===== config.mk =====
export PLATFORM = asap7
export DESIGN_NAME = settle_monitor
export DESIGN_NICKNAME = d
export VERILOG_FILES = /design/src/rtl/settle_monitor_pkg.sv /design/src/rtl/settle_monitor_band_check.sv /design/src/rtl/settle_monitor.sv
export SDC_FILE = /design/constraint.sdc
export NUM_CORES = 1
export LEC_CHECK = 0
export BUFFER_PORTS_ARGS = -buffer_cell BUFx2_ASAP7_75t_R
export CAP_MARGIN = 10
export CORE_UTILIZATION = 50
export CORNER = TC
export CTS_BUF_LIST = BUFx16f_ASAP7_75t_R
export CTS_CLUSTER_DIAMETER = 20
export CTS_CLUSTER_SIZE = 10
export DETAILED_ROUTE_END_ITERATION = 6
export GPL_TIMING_DRIVEN = 0
export PLACE_DENSITY = 0.71
export SETUP_SLACK_MARGIN = 15.0
export SLEW_MARGIN = 40
export SYNTH_ARGS = -nofsm -noshare
export SYNTH_HDL_FRONTEND = slang
export SYNTH_SLANG_ARGS = --single-unit

===== constraint.sdc =====
# times in ps, capacitances in fF
create_clock -name clk -period 780 [get_ports clk]
set_clock_uncertainty 10 [all_clocks]
set_input_delay 78 -clock clk [delete_from_list [all_inputs] [get_ports clk]]
set_output_delay 78 -clock clk [all_outputs]
set_load 0.5 [all_outputs]

===== src/rtl/settle_monitor_pkg.sv =====
// settle_monitor_pkg: shared state encoding, default parameters and magnitude helper
package settle_monitor_pkg;
    localparam int DEF_WIDTH       = 18;
    localparam int DEF_HOLD        = 16;
    localparam int DEF_CNT_W       = 24;
    localparam int DEF_MAX_SAMPLES = 1000000;

    typedef enum logic [1:0] {IDLE, TRACK, SETTLED, TIMEOUT} state_t;

    // Callers sign-extend their operands to 64 bits, so the difference never
    // wraps for any word width up to 62 bits.
    function automatic logic [63:0] abs_diff(input logic signed [63:0] a, input logic signed [63:0] b);
        logic signed [63:0] d;
        d = a - b;
        return d < 0 ? -d : d;
    endfunction
endpackage


===== src/rtl/settle_monitor_band_check.sv =====
// band_check: combinational |i_v_in - i_target| <= i_tol window comparator
//   i_v_in, i_target : signed words sharing one exponent
//   i_tol            : unsigned band half-width, same exponent
//   o_in_band        : high when the sample lies inside the band (edge inclusive)
module band_check import settle_monitor_pkg::*; #(
    parameter int WIDTH = DEF_WIDTH
) (
    input  logic signed [WIDTH-1:0] i_v_in,
    input  logic signed [WIDTH-1:0] i_target,
    input  logic        [WIDTH-2:0] i_tol,
    output logic                    o_in_band
);
    assign o_in_band = abs_diff(64'(i_v_in), 64'(i_target)) <= 64'(i_tol);
endmodule


===== src/rtl/settle_monitor.sv =====
// settle_monitor: measures when a fixed-point filter output settles within +/-tol of a target
//   clk, rst_n            : clock, asynchronous active-low reset
//   start                 : one-cycle pulse arming (or restarting) a measurement
//   v_valid, v_in         : sample strobe and signed sample
//   target, tol           : expected final value and unsigned band half-width
//   busy                  : measurement in progress
//   done                  : one-cycle pulse when the measurement ends
//   settled, timeout      : sticky outcome flags
//   settle_time           : index of the first sample of the qualifying run (MAX_SAMPLES on timeout)
//   peak                  : max sample seen while tracking, only with SETTLE_MONITOR_PEAK_EN defined
module settle_monitor import settle_monitor_pkg::*; #(
    parameter int WIDTH       = DEF_WIDTH,
    parameter int HOLD        = DEF_HOLD,
    parameter int CNT_W       = DEF_CNT_W,
    parameter int MAX_SAMPLES = DEF_MAX_SAMPLES
) (
    input  logic                    clk,
    input  logic                    rst_n,
    input  logic                    start,
    input  logic                    v_valid,
    input  logic signed [WIDTH-1:0] v_in,
    input  logic signed [WIDTH-1:0] target,
    input  logic        [WIDTH-2:0] tol,
    output logic                    busy,
    output logic                    done,
    output logic                    settled,
    output logic                    timeout,
    output logic        [CNT_W-1:0] settle_time
`ifdef SETTLE_MONITOR_PEAK_EN
    ,
    output logic signed [WIDTH-1:0] peak
`endif
);
    localparam int RUN_W = $clog2(HOLD + 1);
    localparam logic [CNT_W-1:0] MAX_N    = CNT_W'(MAX_SAMPLES);
    localparam logic [RUN_W-1:0] LAST_RUN = RUN_W'(HOLD - 1);

    state_t             r_state, w_state;
    logic [CNT_W-1:0]   r_n, w_n;
    logic [RUN_W-1:0]   r_run, w_run;
    logic [CNT_W-1:0]   r_cand, w_cand;
    logic [CNT_W-1:0]   r_settle_time, w_settle_time;
    logic               r_busy, r_done, w_done;
    logic               r_settled, w_settled;
    logic               r_timeout, w_timeout;
    logic               w_in_band;
`ifdef SETTLE_MONITOR_PEAK_EN
    logic signed [WIDTH-1:0] r_peak, w_peak;
`endif

    band_check #(.WIDTH(WIDTH)) u_band (
        .i_v_in   (v_in),
        .i_target (target),
        .i_tol    (tol),
        .o_in_band(w_in_band)
    );

    always_comb begin
        w_state       = r_state;
        w_n           = r_n;
        w_run         = r_run;
        w_cand        = r_cand;
        w_settle_time = r_settle_time;
        w_settled     = r_settled;
        w_timeout     = r_timeout;
        w_done        = 1'b0;
`ifdef SETTLE_MONITOR_PEAK_EN
        w_peak        = r_peak;
`endif
        // start outranks a coincident sample, which is therefore dropped
        if (start) begin
            w_state       = TRACK;
            w_n           = '0;
            w_run         = '0;
            w_cand        = '0;
            w_settle_time = '0;
            w_settled     = 1'b0;
            w_timeout     = 1'b0;
`ifdef SETTLE_MONITOR_PEAK_EN
            w_peak        = '0;
`endif
        end else if (r_state == TRACK && v_valid) begin
            w_run  = w_in_band ? r_run + 1'b1 : '0;
            w_cand = (w_in_band && r_run == '0) ? r_n : r_cand;
            w_n    = (r_n == MAX_N) ? r_n : r_n + 1'b1;
`ifdef SETTLE_MONITOR_PEAK_EN
            w_peak = (r_n == '0 || v_in > r_peak) ? v_in : r_peak;
`endif
            // settling is tested first so it wins a tie with the timeout
            if (w_in_band && r_run == LAST_RUN) begin
                w_state       = SETTLED;
                w_settled     = 1'b1;
                w_settle_time = w_cand;
                w_done        = 1'b1;
            end else if (w_n == MAX_N) begin
                w_state       = TIMEOUT;
                w_timeout     = 1'b1;
                w_settle_time = MAX_N;
                w_done        = 1'b1;
            end
        end
    end

    always_ff @(posedge clk or negedge rst_n) begin
        if (!rst_n) begin
            r_state       <= IDLE;
            r_n           <= '0;
            r_run         <= '0;
            r_cand        <= '0;
            r_settle_time <= '0;
            r_busy        <= 1'b0;
            r_done        <= 1'b0;
            r_settled     <= 1'b0;
            r_timeout     <= 1'b0;
`ifdef SETTLE_MONITOR_PEAK_EN
            r_peak        <= '0;
`endif
        end else begin
            r_state       <= w_state;
            r_n           <= w_n;
            r_run         <= w_run;
            r_cand        <= w_cand;
            r_settle_time <= w_settle_time;
            r_busy        <= (w_state == TRACK);
            r_done        <= w_done;
            r_settled     <= w_settled;
            r_timeout     <= w_timeout;
`ifdef SETTLE_MONITOR_PEAK_EN
            r_peak        <= w_peak;
`endif
        end
    end

    assign busy        = r_busy;
    assign done        = r_done;
    assign settled     = r_settled;
    assign timeout     = r_timeout;
    assign settle_time = r_settle_time;
`ifdef SETTLE_MONITOR_PEAK_EN
    assign peak        = r_peak;
`endif
endmodule

# ---- Word level (Yosys, flattened, before mapping)
# Cells that the tools add are included.
dict set report word_totals {
  ff_bits 83
  latchBits 0
  mem_bits_rw 0
  rom_bits 0
  inputBits 57
  output_inout_bits 28
  elab_cells 61
  memories 0
}
dict set report classes {
  n_addsub 4
  n_mul 0
  div 0
  order_cmp 2
  eq_ne 6
  n_shift 0
  muxes 29
  n_bitwise 0
  reduce_logical 11
}
# operator n
set op_table {}
lappend op_table {{24-bit two-way mux} 10}
lappend op_table {{64-bit by 17-bit less-or-equal comparator with 1-bit output} 1}
lappend op_table {{64-bit by 1-bit less-than comparator with 1-bit output (second input constant)} 1}
lappend op_table {{64-bit two-way mux} 1}
lappend op_table {{64-bit negation} 1}
lappend op_table {{24-bit by 20-bit equality test with 1-bit output (second input constant)} 2}
lappend op_table {{24-bit by 1-bit adder with 24-bit output (second input constant)} 1}
lappend op_table {{18-bit by 18-bit subtractor with 19-bit output} 1}
lappend op_table {{5-bit two-way mux} 3}
lappend op_table {{1-bit two-way mux} 11}
lappend op_table {{2-bit two-way mux} 4}
lappend op_table {{2-bit nonzero test} 3}
lappend op_table {{5-bit by 1-bit adder with 5-bit output (second input constant)} 1}
lappend op_table {{5-bit by 4-bit equality test with 1-bit output (second input constant)} 1}
lappend op_table {{5-bit logical NOT} 1}
lappend op_table {{2-bit by 1-bit equality test with 1-bit output (second input constant)} 2}
lappend op_table {{2-bit AND reduction} 2}
lappend op_table {{1-bit logical AND} 3}
lappend op_table {{3-bit AND reduction} 1}
lappend op_table {{3-bit nonzero test} 1}
lappend op_table {{2-bit != test (second input constant)} 1}

# ---- Logic depth before layout (Yosys ltp)
dict set report depth {
  depth_word 9
  depth_mapped 23
  mapped_depth_nobuf 18
}

# ---- Hierarchy
# From an unflattened synthesis, not the netlist that was laid out.
dict set report hier_totals {
  hier_cells 869
  area_unflattened_um2 111.158
}
# mod n_inst cells_per_inst area_per_inst_um2 seq_area_each_um2
set modules_own_cells {}
lappend modules_own_cells {settle_monitor 1 520 71.340 31.464}
lappend modules_own_cells {band_check 1 349 39.818 0.000}

# ---- Least setup slack after synthesis
# Ideal clock, no wire load.
dict set report synth_timing {
  path_type {in2reg}
  start {input target[0]}
  end {register r_settle_time[21] (netlist: settle_time[21])}
  setup_time_ps 28.3
  arrival_time_ps 703.0
  required_time_ps 741.7
  path_slack_ps 38.7
  stages 22
  path_buffers 4
  cell_sequence {INVx1 OR2x2 FAx1 INVx1 OA211x2 OA31x2 OA21x2 OA211x2 BUFx2 OR2x2 BUFx3 AND3x1 OR4x1 AO211x2 OR5x1 OR4x1 NAND2x1 AOI21x1 OR4x1 BUFx3 BUFx4f OAI22x1}
}
dict set report synth_via {
  elab_chain_len 9
  elab_cells_between_ends 13
  classes_between {add/sub (2); order compare (2); mux (5); reduce/logical (4)}
}
# item line
set synth_lines {}
lappend synth_lines {{from (decl)} settle_monitor.sv:22} ;# input logic signed [WIDTH-1:0] target,
lappend synth_lines {{18-bit by 18-bit subtractor with 19-bit output *} settle_monitor_pkg.sv:14} ;# d = a - b;
lappend synth_lines {{64-bit negation or 64-bit by 1-bit less-than comparator with 1-bit output (tied branches)} settle_monitor_pkg.sv:15} ;# return d < 0 ? -d : d;
lappend synth_lines {{64-bit two-way mux *} settle_monitor_pkg.sv:15}
lappend synth_lines {{64-bit by 17-bit less-or-equal comparator with 1-bit output *} settle_monitor_band_check.sv:13} ;# assign o_in_band = abs_diff(64'(i_v_in), 64'(i_target)) <= 64'(i_tol);
lappend synth_lines {{1-bit logical AND} settle_monitor.sv:84} ;# w_cand = (w_in_band && r_run == '0) ? r_n : r_cand;
lappend synth_lines {{24-bit two-way mux} settle_monitor.sv:84}
lappend synth_lines {{24-bit two-way mux} settle_monitor.sv:90} ;# if (w_in_band && r_run == LAST_RUN) begin
lappend synth_lines {{24-bit two-way mux} settle_monitor.sv:82} ;# end else if (r_state == TRACK && v_valid) begin
lappend synth_lines {{24-bit two-way mux} settle_monitor.sv:71} ;# if (start) begin
lappend synth_lines {{to (signal assigned)} settle_monitor.sv:123} ;# r_settle_time <= w_settle_time;
lappend synth_lines {{to (decl)} settle_monitor.sv:42} ;# logic [CNT_W-1:0] r_settle_time, w_settle_time;
# Mark *: on every way between the ends. The rest lies on a longest branch, timed or not. The select of a mux whose other input is x is not followed.
# A chain may end at the register's enable or synchronous reset.

# ---- Worst setup path in the final report
dict set report layout_timing {
  start {input target[0]}
  end {register r_cand[8]}
}
dict set report layout_via {
  elab_chain_len 8
  elab_cells_between_ends 9
  classes_between {add/sub (2); order compare (2); mux (4); reduce/logical (1)}
}
# item line
set layout_lines {}
lappend layout_lines {{18-bit by 18-bit subtractor with 19-bit output *} settle_monitor_pkg.sv:14}
lappend layout_lines {{64-bit negation or 64-bit by 1-bit less-than comparator with 1-bit output (tied branches)} settle_monitor_pkg.sv:15}
lappend layout_lines {{64-bit two-way mux *} settle_monitor_pkg.sv:15}
lappend layout_lines {{64-bit by 17-bit less-or-equal comparator with 1-bit output *} settle_monitor_band_check.sv:13}
lappend layout_lines {{1-bit logical AND *} settle_monitor.sv:84}
lappend layout_lines {{24-bit two-way mux *} settle_monitor.sv:84}
lappend layout_lines {{24-bit two-way mux *} settle_monitor.sv:82}
lappend layout_lines {{24-bit two-way mux *} settle_monitor.sv:71}
lappend layout_lines {{to (signal assigned)} settle_monitor.sv:122} ;# r_cand <= w_cand;
lappend layout_lines {{to (decl)} settle_monitor.sv:41} ;# logic [CNT_W-1:0] r_cand, w_cand;
# Marks and branches as above.

==> impl_metrics.ini <==
[logic_synthesis]
ys.flop_type = DFFASRHQNx1
yosys_register_bits = 83
synth_top_area_frac = 0.290
synth.avg_cell_area_um2 = 0.133
ys_warn_count = 1
syn-instance-count = 815
yosysSeqAreaShare = 0.290
synthTopCellsByArea = DFFASRHQNx1, XNOR2x2, OR3x1, AO21x1, AND2x2
synth_area_um2 = 108
yosys.area.top_type = DFFASRHQNx1
ys_types = 46
async_flop_share = 1.00

[cells_and_area]
most-common-layout-cells = BUFx2, INVx1, DFFASRHQNx1, TIEHIx1, OR3x1
area_growth_pct = 16.0
final_common_cell = BUFx2
num_antenna_cells = 0
drive_gt1_frac = 0.370
utilization = 0.587
postLayoutCellArea_um2 = 126
nNetsFinal = 1055

[timing]
maxSlewViolCount = 0
finalCritPeriodShare = 0.942
relSlewSlack = 0.645
rsz0062_at_grt = no
setup_viol = 0
hold_violations = 0
timing.hold.ws_ps = 22.1
period_minus_slack_ps = 735
finalSetupTns_ps = 0
worstMarginPinSlew_ps = 114
fmax_mhz = 1360

[place]
gp_congestion = 0.567
io_buffers = 84
dpl_cell_area_um2 = 122
dp_hpwl_mm = 1.67

[critical_path]
cp.arrival_ps = 748
end_kind = register
critPathKind = input port to register
required_ps = 794
crit_path_start_kind = input port
cp_max_fo = 10

[drt]
ant_nets = 0
viasPerCell = 7.27
first_pass_iters = 4
routed_wl_mm = 2.08
vias = 8070
wl_per_cell_um = 1.87
drc = 0
drtIter0Drc = 232

[clock_tree]
clock-sinks = 83
clk_pin_slew_ps = 13
clock-root-buffer = BUFx16f
clock_latency_ps = 49
cts_tree = done
numCtsBuffers = 9
clock_path_buffers = 2
cts_max_level = 3

[die]
die_x_um = 16.7
placementRows = 54
start_util = 0.506
io_pins = 85
core_um2 = 214
die_height_um = 16.7
die_area_um2 = 279

[power]
leakagePower_nw = 93.2
ir_worst_vdd_v = 0.00175
powerDensity_mw_per_mm2 = 3160
power_w = 0.000397

[run_status]
status = finished, final reports clean

[grt]
grt_overflow = 0
gr-usage-all-layers = 0.0910
grt_pass1_vias = 7393
grt_max_degree = 39
grt_first_pass_wirelength_mm = 3.43

[min_path]
hp-class = input port to async pin

[flow_run]
drv_cap = 0
==> where the power goes <==
part	switching (W)	total [W]	internal, W
clock network	0.0000520	0.000133	0.0000815
logic	0.0000958	0.000180	0.0000843
registers	0.00000327	0.0000829	0.0000797
total	0.000151	0.000397	0.000245
==> synth_stat cells (2+ instances only) <==
master       instances
DFFASRHQNx1         83
INVx1               83
OR3x1               60
AO21x1              55
AND2x2              52
AND3x1              49
XNOR2x2             38
NAND2x1             34
OA21x2              34
BUFx2               33
OAI22x1             27
AOI21x1             22
OR2x2               22
OR4x1               22
XOR2x2              21
OAI21x1             20
AO221x1             18
OA211x2             15
MAJx2               13
AND4x1              12
NOR2x1              12
AOI211x1             9
OA31x2               9
AOI22x1              8
AO31x2               7
BUFx3                7
OR5x1                7
AND5x1               5
AO211x2              5
AO22x1               5
NOR3x1               5
AO32x1               4
AOI221x1             3
NAND3x1              3
BUFx4f               2
==> through the flow <==
step | cells | worst slack, ps
finish | 1110 | 45.4
global route | 1110 | 26.9
CTS | 1109 | 15.4
detailed placement | 1091 | -50.8
global placement | 1089 | -48.5
floorplan | 897 | 38.7
==> sequential cells by signal, summed over array words and instances, names as in the netlist <==
signal / count
r_run: 5
busy: 1
timeout: 1
r_state: 2
settle_time: 24
r_n: 24
done: 1
settled: 1
r_cand: 24
==> cell type report <==
| class | count | area, um2 |
|---|---|---|
| well taps | 108 | 3.15 |
| flip-flops and latches | 83 | 31.5 |
| plain buffers | 42 | 3.47 |
| fillers | 1185 | 88.5 |
| clock buffers | 9 | 2.89 |
| repair buffers | 90 | 7.14 |
| inverters | 83 | 3.63 |
| tie cells | 83 | 3.63 |
| multi-input cells | 605 | 69.8 |
| clock inverters | 7 | 0.437 |
==> repair_timing <==
action	CTS	global route
setup buffers	2	2
pin swaps	1	3
gates cloned	0	0
hold buffers	0	0
hold endpoints to repair	0	0
endpoints found under the setup margin	47	48
gates resized for setup	1	6
==> cells by family after synthesis <==
family                     Yosys count  share of synthesized area
AOI/OAI and AO/OA                  245                      0.290
and+or+nand+nor                    286                      0.247
other                                1                   0.000404
adders and majority gates           14                     0.0176
DFF                                 83                      0.290
xor gates and xnor gates            60                     0.0890
buffers and inverters              126                     0.0649
==> layer usage <==
layer	wire [um]	GRT usage
M2	751	0.202
M3	1110	0.195
M4	169	0.0232
M5	53	0.0210
M6	0	0
M7	0	0
==> path summary, 6_finish.rpt <==
kind                                             from                     endpoint  slack [ps]  cells after the start
max in group asynchronous                       rst_n  settle_time[16]$_DFFE_PN0P_         641                      3
min                                             rst_n       r_cand[11]$_DFFE_PN0P_          22                      1
min in group clk           settle_time[1]$_DFFE_PN0P_   settle_time[1]$_DFFE_PN0P_          46                      1
min reg2reg                settle_time[1]$_DFFE_PN0P_   settle_time[1]$_DFFE_PN0P_          46                      1
max                                         target[0]        r_cand[8]$_DFFE_PN0P_          45                     22
max reg2reg                        r_n[2]$_DFFE_PN0P_   settle_time[2]$_DFFE_PN0P_          80                     16
==> worst max-delay path, cell delays in order <==
cell     delay (ps)
BUFx2            18
INVx1            15
OR2x2            28
FAx1             28
INVx1            22
MAJx2            34
AO21x1           25
AO221x1          35
AND2x2           28
OR4x1            50
OR4x1            43
BUFx3            26
OA211x2          33
OR4x1            45
OR5x1            43
AO211x2          29
AND5x2           40
OR2x2            32
BUFx3            24
BUFx4f           27
AO21x1           25
AOI21x1          12
(Power assumes the default switching activity.)
